[config.mk]
export PLATFORM = asap7
export DESIGN_NAME = stream_source
export DESIGN_NICKNAME = d
export VERILOG_FILES = /design/src/rtl/stream_pkg.sv /design/src/rtl/stream_fifo.sv /design/src/rtl/stream_source.sv
export SDC_FILE = /design/constraint.sdc
export NUM_CORES = 1
export LEC_CHECK = 0
export BUFFER_PORTS_ARGS = -buffer_cell BUFx2_ASAP7_75t_R
export CAP_MARGIN = 20
export CORE_MARGIN = 0.75
export CORE_UTILIZATION = 50
export CORNER = BC
export CTS_BUF_LIST = BUFx16f_ASAP7_75t_R
export CTS_CLUSTER_DIAMETER = 20
export DETAILED_ROUTE_END_ITERATION = 10
export MAX_ROUTING_LAYER = M5
export PLACE_DENSITY = 0.69
export RECOVER_POWER = 50
export SLEW_MARGIN = 0
export SYNTH_ARGS = -nofsm -noshare
export SYNTH_HDL_FRONTEND = slang
export SYNTH_SLANG_ARGS = --single-unit
[constraint.sdc]
# times in ps, capacitances in fF
create_clock -name clock -period 828 [get_ports clock]
set_input_delay 82.8 -clock clock [delete_from_list [all_inputs] [get_ports clock]]
set_output_delay 82.8 -clock clock [all_outputs]
set_load 0.5 [all_outputs]
[src/rtl/stream_pkg.sv]
// Shared definitions for the raster stream blocks: coordinate widths,
// a constant log2 helper and the stream_source state encoding.
package stream_pkg;

   localparam int V_BITW = 10;
   localparam int H_BITW = 9;

   typedef enum logic [1:0] {
      IDLE  = 2'd0,
      PRIME = 2'd1,
      RUN   = 2'd2
   } state_t;

   // Ceiling log2, intended for constant (elaboration-time) expressions.
   function automatic int log2(input int value);
      int r;
      r = 0;
      for (int i = 0; i < 31; i++) begin
         if ((1 << i) < value) r = i + 1;
      end
      return r;
   endfunction

endpackage

[src/rtl/stream_fifo.sv]
// Synchronous FIFO with a registered occupancy count and a combinational head.
// Pushes while full and pops while empty are ignored.
module stream_fifo
   import stream_pkg::*;
#(
   parameter int BIT_WIDTH = 8,
   parameter int DEPTH     = 16,
   localparam int ADDR_W   = log2(DEPTH),
   localparam int CNT_W    = ADDR_W + 1
) (
   input  logic                 clock,
   input  logic                 rst,
   input  logic                 i_push,
   input  logic                 i_pop,
   input  logic [BIT_WIDTH-1:0] i_data,
   output logic [BIT_WIDTH-1:0] o_data,
   output logic [CNT_W-1:0]     o_count,
   output logic                 o_full,
   output logic                 o_empty
);

   logic [BIT_WIDTH-1:0] r_mem [DEPTH];
   logic [ADDR_W-1:0]    r_wr_ptr;
   logic [ADDR_W-1:0]    r_rd_ptr;
   logic [CNT_W-1:0]     r_count;
   logic                 w_push;
   logic                 w_pop;

   assign o_full  = (r_count == CNT_W'(DEPTH));
   assign o_empty = (r_count == '0);
   assign w_push  = i_push & ~o_full;
   assign w_pop   = i_pop & ~o_empty;
   assign o_data  = r_mem[r_rd_ptr];
   assign o_count = r_count;

   // NOTE: storage has no reset; only pointers and count define what is valid.
   always_ff @(posedge clock) begin
      if (w_push) r_mem[r_wr_ptr] <= i_data;
   end

   always_ff @(posedge clock or posedge rst) begin
      if (rst) begin
         r_wr_ptr <= '0;
         r_rd_ptr <= '0;
         r_count  <= '0;
      end else begin
         if (w_push) r_wr_ptr <= r_wr_ptr + ADDR_W'(1);
         if (w_pop)  r_rd_ptr <= r_rd_ptr + ADDR_W'(1);
         if (w_push && !w_pop)      r_count <= r_count + CNT_W'(1);
         else if (w_pop && !w_push) r_count <= r_count - CNT_W'(1);
      end
   end

endmodule

[src/rtl/stream_source.sv]
// Raster stream transmitter: buffers pushed pixels and emits (vcnt, hcnt, pixel)
// over the full frame including blanking, stepping only when enable is high.
module stream_source
   import stream_pkg::*;
#(
   parameter int BIT_WIDTH    = 8,
   parameter int IMAGE_HEIGHT = 240,
   parameter int IMAGE_WIDTH  = 320,
   parameter int FRAME_HEIGHT = 262,
   parameter int FRAME_WIDTH  = 400,
   parameter int FIFO_DEPTH   = 16,
   parameter int START_LEVEL  = 8
) (
   input  logic                 clock,
   input  logic                 rst,
   input  logic                 enable,
   input  logic                 run,
   input  logic                 in_valid,
   output logic                 in_ready,
   input  logic [BIT_WIDTH-1:0] in_pixel,
   output logic [BIT_WIDTH-1:0] out_pixel,
   output logic [V_BITW-1:0]    out_vcnt,
   output logic [H_BITW-1:0]    out_hcnt,
   output logic                 busy,
   output logic                 underflow
);

   localparam int CNT_W = log2(FIFO_DEPTH) + 1;
   localparam logic [V_BITW-1:0] V_LAST    = V_BITW'(FRAME_HEIGHT - 1);
   localparam logic [H_BITW-1:0] H_LAST    = H_BITW'(FRAME_WIDTH - 1);
   localparam logic [V_BITW-1:0] V_ACTIVE  = V_BITW'(IMAGE_HEIGHT);
   localparam logic [H_BITW-1:0] H_ACTIVE  = H_BITW'(IMAGE_WIDTH);
   localparam logic [CNT_W-1:0]  CNT_START = CNT_W'(START_LEVEL);

   state_t               r_state;
   logic [V_BITW-1:0]    r_vcnt;
   logic [H_BITW-1:0]    r_hcnt;
   logic [BIT_WIDTH-1:0] r_pixel;
   logic                 r_busy;
   logic                 r_underflow;

   logic                 w_push;
   logic                 w_pop;
   logic                 w_full;
   logic                 w_empty;
   logic [CNT_W-1:0]     w_count;
   logic [BIT_WIDTH-1:0] w_head;
   logic                 w_h_wrap;
   logic                 w_frame_end;
   logic                 w_step;
   logic                 w_active;
   logic [V_BITW-1:0]    w_next_v;
   logic [H_BITW-1:0]    w_next_h;

   assign in_ready    = ~w_full;
   assign w_push      = in_valid & in_ready;
   assign w_h_wrap    = (r_hcnt == H_LAST);
   assign w_frame_end = w_h_wrap && (r_vcnt == V_LAST);
   assign w_next_h    = w_h_wrap ? '0 : r_hcnt + H_BITW'(1);
   assign w_next_v    = !w_h_wrap ? r_vcnt :
                        (r_vcnt == V_LAST) ? '0 : r_vcnt + V_BITW'(1);
   // Idle and freshly primed both park at the frame-end coordinate, so the
   // first step after either one lands on (0,0).
   assign w_step      = (r_state == RUN) && enable && !(w_frame_end && !run);
   assign w_active    = (w_next_v < V_ACTIVE) && (w_next_h < H_ACTIVE);
   assign w_pop       = w_step && w_active && !w_empty;

   stream_fifo #(
      .BIT_WIDTH (BIT_WIDTH),
      .DEPTH     (FIFO_DEPTH)
   ) u_fifo (
      .clock   (clock),
      .rst     (rst),
      .i_push  (w_push),
      .i_pop   (w_pop),
      .i_data  (in_pixel),
      .o_data  (w_head),
      .o_count (w_count),
      .o_full  (w_full),
      .o_empty (w_empty)
   );

   always_ff @(posedge clock or posedge rst) begin
      if (rst) begin
         r_state     <= IDLE;
         r_vcnt      <= V_LAST;
         r_hcnt      <= H_LAST;
         r_pixel     <= '0;
         r_busy      <= 1'b0;
         r_underflow <= 1'b0;
      end else begin
         case (r_state)
            IDLE: begin
               if (run) begin
                  r_state     <= PRIME;
                  r_busy      <= 1'b1;
                  r_underflow <= 1'b0;
               end
            end
            PRIME: begin
               if (!run) begin
                  r_state <= IDLE;
                  r_busy  <= 1'b0;
               end else if (w_count >= CNT_START) begin
                  r_state <= RUN;
               end
            end
            RUN: begin
               if (w_frame_end && !run) begin
                  r_state <= IDLE;
                  r_busy  <= 1'b0;
               end else if (enable) begin
                  r_vcnt  <= w_next_v;
                  r_hcnt  <= w_next_h;
                  r_pixel <= w_pop ? w_head : '0;
                  // An empty FIFO never stalls the raster; it only flags the gap.
                  if (w_active && w_empty) r_underflow <= 1'b1;
               end
            end
            default: begin
               r_state <= IDLE;
               r_busy  <= 1'b0;
            end
         endcase
      end
   end

   assign out_pixel = r_pixel;
   assign out_vcnt  = r_vcnt;
   assign out_hcnt  = r_hcnt;
   assign busy      = r_busy;
   assign underflow = r_underflow;

endmodule

## After elaboration in Yosys (flattened, before gate mapping)

Memory sizes are Yosys's and may differ from the RTL's.
Cells that the tools add are included.

- Reduce and logical (&&, ||, !) cells: 23
- Eq/ne operators: 12
- $add $sub $neg: 6
- Bitwise operators: 6
- Mux-type cells: 22
- Magnitude comparators: 3

Operators with widths:

| operator | number |
|---|---|
| two-way mux 10 bit | 2 |
| adder 10 x 1 -> 10 bit (second input constant) | 1 |
| equality test 10 x 9 -> 1 bit (second input constant) | 1 |
| logical AND 1 bit | 10 |
| < comparator 10 x 8 -> 1 bit (second input constant) | 1 |
| two-way mux 5 bit | 2 |
| adder 9 x 1 -> 9 bit (second input constant) | 1 |
| equality test 9 bit (second input constant) | 1 |
| < comparator 9 bit (second input constant) | 1 |
| two-way mux 1 bit | 9 |
| two-way mux 9 bit | 1 |
| AND reduction 3 bit | 3 |
| adder 4 x 1 -> 4 bit (second input constant) | 2 |
| two-way mux 2 bit | 4 |
| two-way mux 8 bit | 1 |
| inequality test 2 bit (second input constant) | 4 |
| case mux 2 bit (3 select lines) | 1 |
| adder 5 x 1 -> 5 bit (second input constant) | 1 |
| equality test 5 bit (second input constant) | 1 |
| greater-or-equal comparator 5 x 4 -> 1 bit (second input constant) | 1 |
| zero test 1 bit | 5 |
| zero test 5 bit | 1 |
| AND reduction 5 bit | 1 |
| subtractor 5 x 1 -> 5 bit (second input constant) | 1 |
| 10 further kinds | 16 |

- Register bits: 44
- RAM bits: 128
- Memories kept: 1
- Input port bits: 13
- Output and inout port bits: 30
- Logic and storage cells: 82

Memory list:

| memory | depth | bits a word | read ports | clocked after Yosys merged registers in | wr ports | line | source |
|---|---|---|---|---|---|---|---|
| u_fifo.r_mem | 16 | 8 | 1 | 0 | 1 | stream_fifo.sv:22 | `logic [BIT_WIDTH-1:0] r_mem [DEPTH];` |

## Logic depth before layout (Yosys ltp)

Gate-level depths: netlist of the first run.

- Depth after elaboration: 11
- Mapped depth: 15
- Gate-level depth less buffers: 12

## By module

Synthesis of the first run repeated with hierarchy kept, for this count alone.

- Cells, all modules: 951
- Area, all modules: 123.988 um^2

By module, submodules not included:

| module | instances | area an instance (um^2) | cells an instance | seq. area each (um^2) |
|---|---|---|---|---|
| stream_fifo | 1 | 99.231 | 777 | 42.253 |
| stream_source | 1 | 24.757 | 174 | 11.751 |

## Least setup slack after synthesis of the first run

No wires, ideal clock.

- Kind: register to register
- From: reg r_hcnt[0], in the netlist out_hcnt[0]
- To: reg u_fifo.r_count[1], in the netlist u_fifo.o_count[1]
- Path buffers: 2
- Setup time: 5.9 ps
- Period minus slack after synthesis: 380.3 ps
- Arrival: 374.4 ps
- Data required time: 822.1 ps
- Slack: 447.7 ps
- Stages on the path, launching flop included: 14
- Cells stage by stage: DFFASRHQNx1 OR4x2 OR5x1 BUFx3 OR4x1 XNOR2x1 OR5x1 BUFx6f AND2x2 FAx1 NOR2x1 AND5x1 AOI21x1 OA211x2

- Cells in the longest elaborated chain, start to end: 11
- Elaborated cells between the ends (all ways): 19
- Those cells by class: 1 x add/sub; 2 x order compare; 1 x eq/ne; 3 x mux; 1 x bitwise; 11 x reduce/logical

RTL lines:

| item | line | source |
|---|---|---|
| start: declaration | stream_source.sv:37 | `logic [H_BITW-1:0] r_hcnt;` |
| start signal: assignment | stream_source.sv:114 | `r_hcnt <= w_next_h;` |
| parallel branches: the longest is 5 deep, another holds adder 9 x 1 -> 9 bit | - |  |
| logical AND 1 bit * (2 in series) | stream_source.sv:66 | `assign w_pop = w_step && w_active && !w_empty;` |
| AND 1 bit * | stream_fifo.sv:32 | `assign w_pop = i_pop & ~o_empty;` |
| zero test 1 bit | stream_fifo.sv:49 | `if (w_push && !w_pop) r_count <= r_count + CNT_W'(1);` |
| logical AND 1 bit | stream_fifo.sv:49 |  |
| two-way mux 5 bit or nonzero test 2 bit (tied branches) | - |  |
| end signal: assignment | stream_fifo.sv:49 |  |
| end signal: assignment | stream_fifo.sv:50 | `else if (w_pop && !w_push) r_count <= r_count - CNT_W'(1);` |
| end: declaration | stream_fifo.sv:25 | `logic [CNT_W-1:0] r_count;` |

Mark *: on every way between the ends.
A chain may end at the register's enable or synchronous reset.

## Worst setup path in the final report of the first run

- From: reg r_hcnt[0], in the netlist out_hcnt[0]
- To: reg u_fifo.r_count[2], in the netlist u_fifo.o_count[2]

The elaborated chain is that of the path after synthesis.

==> impl_metrics.yaml, run 1 <==
timing:
  finalCritPeriodShare_pct: 51.3
  layout_min_cycle_time_ps: 424
  rsz0062_at_grt: "no"
  fin_skew_ps: 5.62
  holdWs_ps: 45.0
  setup_violations: 0
  hold_violations: 0
  drv_slew: 0
  worst_pin_slew_ps: 296
  max-slew-margin-rel_pct: 7.36
  setup_tns_ps: 0
  fmax_ghz: 2.36
hold_path:
  worstHoldPathType: "register to register"
power_and_ir_drop:
  seqPwrFrac_pct: 39.2
  power_frac_comb_pct: 38.5
  swShare_pct: 33.1
  pwr-share-clk_pct: 22.3
  powerDensity_nw_per_um2: 13000
  internal_power_mw: 1.19
  ir_drop_mv: 6.95
  netSwitchingPower_mw: 0.589
  power.leakage_nw: 82.7
die:
  io-pin-count: 43
  die_h_um: 17.3
  dieArea_um2: 300
  dieWidth_um: 17.3
  rows: 58
  initial_core_util_pct: 50.7
  coreArea_um2: 247
drt:
  route.m4.wl_um: 196
  drc: 0
  wire_per_inst_um: 2.12
  num_vias: 8183
  ant_nets: 0
  wl_um: 2390
  wl_m3_um: 1110
  drt-m2-wl_um: 1050
  drt_pass1_iterations: 4
  vias_per_cell: 7.27
  drtIter0Drc: 179
clocking:
  cts_root_buf: "BUFx16f"
  clock-sinks: 172
  postCtsHoldBufs: 0
  cts_setup_buffers: 0
  cts_tree: "done"
  insertion_delay_ps: 49
  ctsResizeCount: 0
  cts_buffers: 17
  clk_pin_slew_ps: 11
  clockBufferDepth: 2
  h-tree-depth: 4
layout:
  layout_common_cells: "NAND2x1 (145), DFFHQNx1 (128), OA21x2 (114)"
  final_nets: 1011
  final_common_cell: "NAND2x1"
  antenna_cells: 0
  drive_gt1_share_pct: 28.7
  final-seq-area_um2: 54.0
  area_growth_pct: 9.76
  fillers: 1254
  instances_no_fill: 1125
  multi_input_area_um2: 61.7
logic_synthesis:
  ys_seq_area_share_pct: 43.2
  async_reset_ff_share_pct: 25.6
  syn_inst: 965
  avgSynthCellArea_um2: 0.130
  synth_compound_area_share_pct: 22.1
  yosys.area_share.simple_pct: 24.5
  ys_types: 35
  synth_xor_area_share_pct: 2.47
  ys_top_cells_by_area: "DFFHQNx1 (30%), DFFASRHQNx1 (13%), NAND2x1 (10%)"
  ys.flop_type: "DFFHQNx1"
  synth_comb_area_leader: "simple AND/OR/NAND/NOR gates"
  yosysTopAreaCell: "DFFHQNx1"
  syn-cell-area_um2: 125
  synth_adder_area_share_pct: 0.268
  ys_ff_latch: 172
  ys_warn_count: 1
  synth_top_area_share_pct: 29.8
outcome:
  outcome: "finished clean"
grt:
  grt_max_degree: 109
  grt_usage_pct: 12.6
  grt_overflow: 0
  grt_pass1_vias: 7235
  grt_pass1_wl_um: 3760
critical_path:
  critPathArrivalTime_ps: 457
  crit_fanout: 15
  endpoint_kind: "register"
  start_kind: "register"
  required_ps: 861
  crit_type: "register to register"
place:
  place_inst: 1094
  dpl.hpwl_um: 1560
  io_buffers: 42
  place_congestion: 0.604
run:
  cap_violations: 0
-- worst paths after layout --
path,from,to,slack [ps],depth (start not counted)
min in group asynchronous,rst,u_fifo.r_rd_ptr[0],83,3
max in group asynchronous,rst,out_hcnt[3],677,3
worst max register to register,out_hcnt[0],u_fifo.o_count[2],404,12
worst min register to register,u_fifo.r_mem[0][5],u_fifo.r_mem[0][5],45,2
worst max-delay path,out_hcnt[0],u_fifo.o_count[2],404,12
worst min-delay path,u_fifo.r_mem[0][5],u_fifo.r_mem[0][5],45,2
-- cells in the mapped netlist, drive strengths merged (2+ instances only) --
library cell	number
NOR2	54
AOI21	5
AND3	27
AND5	7
OAI21	16
DFFASRHQN	44
AO32	2
AO221	2
BUF	74
DFFHQN	128
OR5	5
NAND3	5
AO21	86
NAND2	145
AND4	7
AND2	39
XNOR2	19
OR3	35
OA211	43
INV	88
OR4	12
OA21	114
-- cells by family (layout without fill, tap and decap cells) --
group,Yosys count,count (layout)
AO/OA/AOI/OAI,271,271
XOR/XNOR,19,19
adder cells (fa/ha/maj),2,2
buffers and inverters,162,163
flip-flops,172,172
other,1,44
AND/OR/NAND/NOR,338,338
-- critical path, stage by stage, from the launching register on --
cell and delay (ps):
DFFASRHQNx1 52, OR4x1 42, OR5x1 54, OA31x2 27, NAND3x1 44, OR5x1 48, AND2x2 22, FAx1 20
INVx1 15, AND2x2 17, AND5x1 30, AO21x1 14, XNOR2x2 21
-- per-stage QoR --
stage	instance area (µm²)	power (mW)	setup WS, ps	utilization, %
floorplan	127	1.31	448	-
global placement	128	1.38	415	51.9
detailed placement	128	1.38	412	51.9
CTS	137	1.78	409	55.6
global route	137	1.83	392	55.6
finish	137	1.78	404	55.6
-- metal layers --
| layer | global-route usage [%] | part of all wire (%) |
|---|---|---|
| M4 | 2.17 | 8.2 |
| M5 | 1.77 | 1.3 |
| M6 | - | 0 |
| M7 | - | 0 |
| M3 | 18.5 | 46 |
| M2 | 25.2 | 44 |
-- state kept, by name, indices dropped and copies added (netlist names), 2 cells and up --
register	cells
out_vcnt	10
out_pixel	8
out_hcnt	9
u_fifo.r_mem	128
r_state	2
u_fifo.o_count	5
u_fifo.r_wr_ptr	4
u_fifo.r_rd_ptr	4
-- power by group through the flow --
stage | clock, mW | combinational [mW] | sequential, mW
after global placement | 0 | 0.674 | 0.708
after detailed placement | 0 | 0.677 | 0.707
after floorplan | 0 | 0.647 | 0.667
after CTS | 0.400 | 0.681 | 0.699
final | 0.398 | 0.686 | 0.699
after global routing | 0.409 | 0.717 | 0.708
-- layout make-up --
cell class | count | share of cell area, %
multi-input combinational | 630 | 44.9
inverter | 88 | 2.80
clock buffer | 21 | 4.90
tap | 116 | 2.46
tie | 44 | 1.40
sequential | 172 | 39.3
timing repair buffer | 44 | 2.39
clock inverter | 10 | 1.80
(Power assumes the default switching activity.)
==> run 2, diff against run 1 <==
Settings changed: PLACE_DENSITY 0.69 to 0.72.
Clock period 828 ps to 370 ps, I/O delays scaled along.
==> run 2 against run 1 <==
Net effect: global-route usage about the same; fmax up 18%; clock skew up 6.7 ps; combinational power grew 130%; sequential power rose by 120%; register-to-register slack lost 390 ps; critical path depth up 1; clock power up 120%; critical path type unchanged; wire length fell by 1.2%.
==> impl_metrics.yaml, run 2 (synthesis gave the netlist of run 1 again) <==
place:
  io_buffers: 42
  place_inst: 1107
  place_congestion: 0.624
  dpl.hpwl_um: 1560
drt:
  wl_um: 2360
  ant_nets: 0
  drc: 0
  drtIter0Drc: 191
  num_vias: 8277
  drt_pass1_iterations: 3
  wire_per_inst_um: 2.07
  vias_per_cell: 7.27
timing:
  fin_skew_ps: 12.3
  setup_violations: 0
  hold_violations: 0
  max-slew-margin-rel_pct: 14.0
  layout_min_cycle_time_ps: 359
  holdWs_ps: 15.4
  worst_pin_slew_ps: 275
  drv_slew: 0
  rsz0062_at_grt: "no"
  finalCritPeriodShare_pct: 97.0
  fmax_ghz: 2.79
  setup_tns_ps: 0
clocking:
  clockBufferDepth: 2
  cts_root_buf: "BUFx16f"
  ctsResizeCount: 0
  h-tree-depth: 4
  clock-sinks: 172
  cts_setup_buffers: 0
  insertion_delay_ps: 53
  cts_tree: "done"
  postCtsHoldBufs: 0
  cts_buffers: 17
  clk_pin_slew_ps: 12
layout:
  largest_reg_flops: 128
  final_common_cell: "NAND2x1"
  antenna_cells: 0
  area_growth_pct: 10.7
  layout_common_cells: "NAND2x1 (145), DFFHQNx1 (128), OA21x2 (114)"
  drive_gt1_share_pct: 29.7
  regMostFlops: "u_fifo.r_mem"
  final_nets: 1024
  instances_no_fill: 1139
die:
  dieWidth_um: 17.3
  coreArea_um2: 247
  io-pin-count: 43
  initial_core_util_pct: 50.7
  die_h_um: 17.3
  rows: 58
  dieArea_um2: 300
power_and_ir_drop:
  power.leakage_nw: 83.7
  powerDensity_nw_per_um2: 28700
  ir_drop_mv: 14.5
critical_path:
  r2r-end: "u_fifo.o_count[2]"
  critPathArrivalTime_ps: 389
  endpoint: "u_fifo.o_count[2]"
  reg2reg_slack_ps: 11
  crit_fanout: 6
  required_ps: 400
  crit_type: "register to register"
  cp-startpoint: "out_hcnt[1]"
  r2r_cells: 13
  start_kind: "register"
  timing.rr.start: "out_hcnt[1]"
  endpoint_kind: "register"
grt:
  grt_pass1_wl_um: 3770
  grt_pass1_vias: 7386
  grt_usage_pct: 12.7
  grt_overflow: 0
  grt_max_degree: 109
run:
  cap_violations: 0
outcome:
  outcome: "finished clean"
hold_path:
  worstHoldPathType: "primary input to register"
## run 2: metal layers
| metal | wire length (µm) | global-route usage (%) |
|---|---|---|
| M5 | 36 | 1.92 |
| M6 | 0 | - |
| M7 | 0 | - |
| M4 | 213 | 2.33 |
| M2 | 1010 | 25.1 |
| M3 | 1100 | 18.4 |
## run 2: area by class of cell
class / instances / area [µm²]
Inverter: 88 / 3.85
Tap cell: 116 / 3.38
Multi-Input combinational cell: 630 / 61.8
Clock buffer: 19 / 6.09
Tie cell: 44 / 1.92
Timing Repair Buffer: 57 / 4.30
Clock inverter: 13 / 3.21
Sequential cell: 172 / 54.0
Fill cell: 1276 / 108
## run 2: per-stage QoR
| stage | area [µm²] | utilization (%) | worst slack (ps) | power (mW) |
|---|---|---|---|---|
| floorplan | 127 | - | 1.40 | 2.94 |
| global placement | 129 | 52.4 | 19.8 | 3.10 |
| detailed placement | 129 | 52.4 | 16.7 | 3.11 |
| CTS | 139 | 56.2 | 14.8 | 3.97 |
| global route | 139 | 56.1 | 1.96 | 4.09 |
| finish | 139 | 56.1 | 11.1 | 3.97 |
## run 2: worst min-delay path by stage
stage	startpoint	end	slack, ps	cells past startpoint
floorplan	in_pixel[0]	u_fifo.r_mem[12][0]	41	1
global placement	u_fifo.r_mem[0][5]	u_fifo.r_mem[0][5]	45	2
detailed placement	u_fifo.r_mem[0][2]	u_fifo.r_mem[0][2]	44	2
CTS	run	r_state[0]	13	3
global route	run	r_state[0]	14	3
finish	run	r_state[0]	15	3
## run 2: worst max-delay path, stage by stage (launching register included)
cell	delay, ps
DFFASRHQNx1	47
OR4x2	42
OR5x1	34
BUFx2	22
OA31x2	23
NAND3x1	16
OR5x1	24
AND2x4	16
FAx1	19
INVx1	15
AND2x2	17
AND5x1	30
AO21x1	13
XNOR2x2	21
## run 2: report_power, final
group | switching, mW | internal (mW) | total (mW)
combinational | 0.697 | 0.887 | 1.58
sequential | 0.283 | 1.24 | 1.52
clock | 0.360 | 0.506 | 0.866
==> run 3, diff against run 2 <==
Settings changed: MAX_ROUTING_LAYER M5 to default.
==> run 3 against run 2 <==
Net effect: final cell count about the same; highest routed layer unchanged; largest power group unchanged; fmax up 1.5%; critical path type unchanged; final area about the same; count of clock-buffer cells in the layout up 2; register-to-register slack better by 5 ps; critical endpoint is now u_fifo.o_count[1]; first-iteration DRC count down 16%; largest cell class unchanged.
==> impl_metrics.yaml, run 3 (synthesis gave the netlist of run 1 again) <==
drt:
  drtIter0Drc: 161
  wl_m3_um: 1120
  wire_per_inst_um: 2.06
  drt_pass1_iterations: 4
  num_vias: 8327
  route.m4.wl_um: 205
  drt-m2-wl_um: 993
  drc: 0
  ant_nets: 0
  wl_um: 2350
  vias_per_cell: 7.30
grt:
  grt_usage_pct: 9.63
  grt_pass1_wl_um: 3720
  grt_pass1_vias: 7288
  grt_util_m2_pct: 24.4
  grt_overflow: 0
  grt_max_degree: 109
  grtUsagem4_pct: 2.29
  m3_usage_pct: 18.7
  grt-busiest-layer: "M2"
timing:
  fin_skew_ps: 6.31
  holdWs_ps: 12.0
  setup_slack_ps: 16.4
  rsz0062_at_grt: "no"
  max-slew-margin-rel_pct: 5.59
  drv_slew: 0
  worst_pin_slew_ps: 302
  fmax_ghz: 2.83
  layout_min_cycle_time_ps: 354
  finalCritPeriodShare_pct: 95.6
  setup_tns_ps: 0
  setup_violations: 0
  hold_violations: 0
layout:
  layout_common_cells: "NAND2x1 (145), DFFHQNx1 (128), OA21x2 (114)"
  regMostFlops: "u_fifo.r_mem"
  area_growth_pct: 10.7
  antenna_cells: 0
  final_nets: 1025
  final_common_cell: "NAND2x1"
  drive_gt1_share_pct: 29.8
  final_area_um2: 139
  largest_reg_flops: 128
critical_path:
  r2r-end: "u_fifo.o_count[1]"
  crit_fanout: 6
  crit_type: "register to register"
  cp_slowest_cell: "DFFASRHQNx1"
  critPathArrivalTime_ps: 395
  path_buf_inv: 1
  timing.rr.start: "out_hcnt[4]"
  start_kind: "register"
  crit_chain: "INVx1 > OR5x1 > OR4x1 > XNOR2x1 > OR5x1 > AND2x4 > FAx1 > NOR2x1 > AND5x1 > AOI21x1 > OA211x2"
  cp-startpoint: "out_hcnt[4]"
  endpoint_kind: "register"
  critPathTopFamily: "simple AND/OR/NAND/NOR gates"
  required_ps: 412
  crit_top_cell: "OR5x1"
  reg2reg_slack_ps: 16
  slowest_delay_ps: 55
  r2r_cells: 11
die:
  rows: 58
  dieWidth_um: 17.3
  coreArea_um2: 247
  io-pin-count: 43
  die_h_um: 17.3
  initial_core_util_pct: 50.7
  dieArea_um2: 300
place:
  io_buffers: 42
  dpl.hpwl_um: 1530
  place_congestion: 0.554
  pre_cts_ws_ps: 18.4
  dpl_cell_area_um2: 129
clocking:
  clk_pin_slew_ps: 12
  clock-sinks: 172
  cts_buffers: 17
  h-tree-depth: 4
  insertion_delay_ps: 49
  cts_root_buf: "BUFx16f"
  cts_tree: "done"
  ctsResizeCount: 0
  clockBufferDepth: 2
hold_path:
  holdPathStages: 3
  worstHoldPathType: "primary input to register"
  holdCritStartpoint: "run"
  holdPathEnd: "r_state[0]"
power_and_ir_drop:
  total_power_mw: 4.00
  ir_drop_mv: 10.1
  power.leakage_nw: 84.0
  powerDensity_nw_per_um2: 28900
outcome:
  outcome: "finished clean"
run:
  cap_violations: 0
[run 3: metal layers]
metal	share of wire, %	vias to the layer above
M7	0	-
M6	0	0
M5	1.4	0
M4	8.7	47
M3	48	418
M2	42	4611
M1	-	3251
[run 3: tightest hold or removal path: stages]
cell and delay [ps]:
BUFx2 15, NAND2x1 11, NOR2x1 9
[run 3: worst max-delay path by stage]
stage          slack, ps                end  cells after the start
2_1_floorplan          1  u_fifo.o_count[1]                     13
3_3_place_gp          20  u_fifo.o_count[1]                     11
3_5_place_dp          18  u_fifo.o_count[1]                     11
4_1_cts                9  u_fifo.o_count[1]                     11
5_1_grt                5  u_fifo.o_count[1]                     11
6_report              16  u_fifo.o_count[1]                     11
[run 3: timing repair]
item	CTS	global route
endpoints found under the setup margin	0	1
hold buffers	0	0
setup buffers	0	1
[run 3: layout make-up]
| type | count | area (µm²) |
|---|---|---|
| fill | 1252 | 108 |
| multi-input combinational | 630 | 61.8 |
| sequential | 172 | 54.0 |
| clock buffer | 21 | 6.74 |
| timing repair buffer | 58 | 4.39 |
| inverter | 88 | 3.85 |
| tap | 116 | 3.38 |
| clock inverter | 11 | 2.51 |
| tie | 44 | 1.92 |
[run 3: power breakdown]
group	total [mW]	switching [mW]	internal [mW]
logic	1.59	0.697	0.893
clock network	0.892	0.350	0.542
registers	1.52	0.281	1.24
total	4.00	1.33	2.68
[run 3: per-stage QoR]
step	std cells	utilization, %
final	1140	56.1
after CTS	1139	56.1
after detailed placement	1107	52.4
after global placement	1107	52.4
after global routing	1140	56.1
after floorplan	1008	-
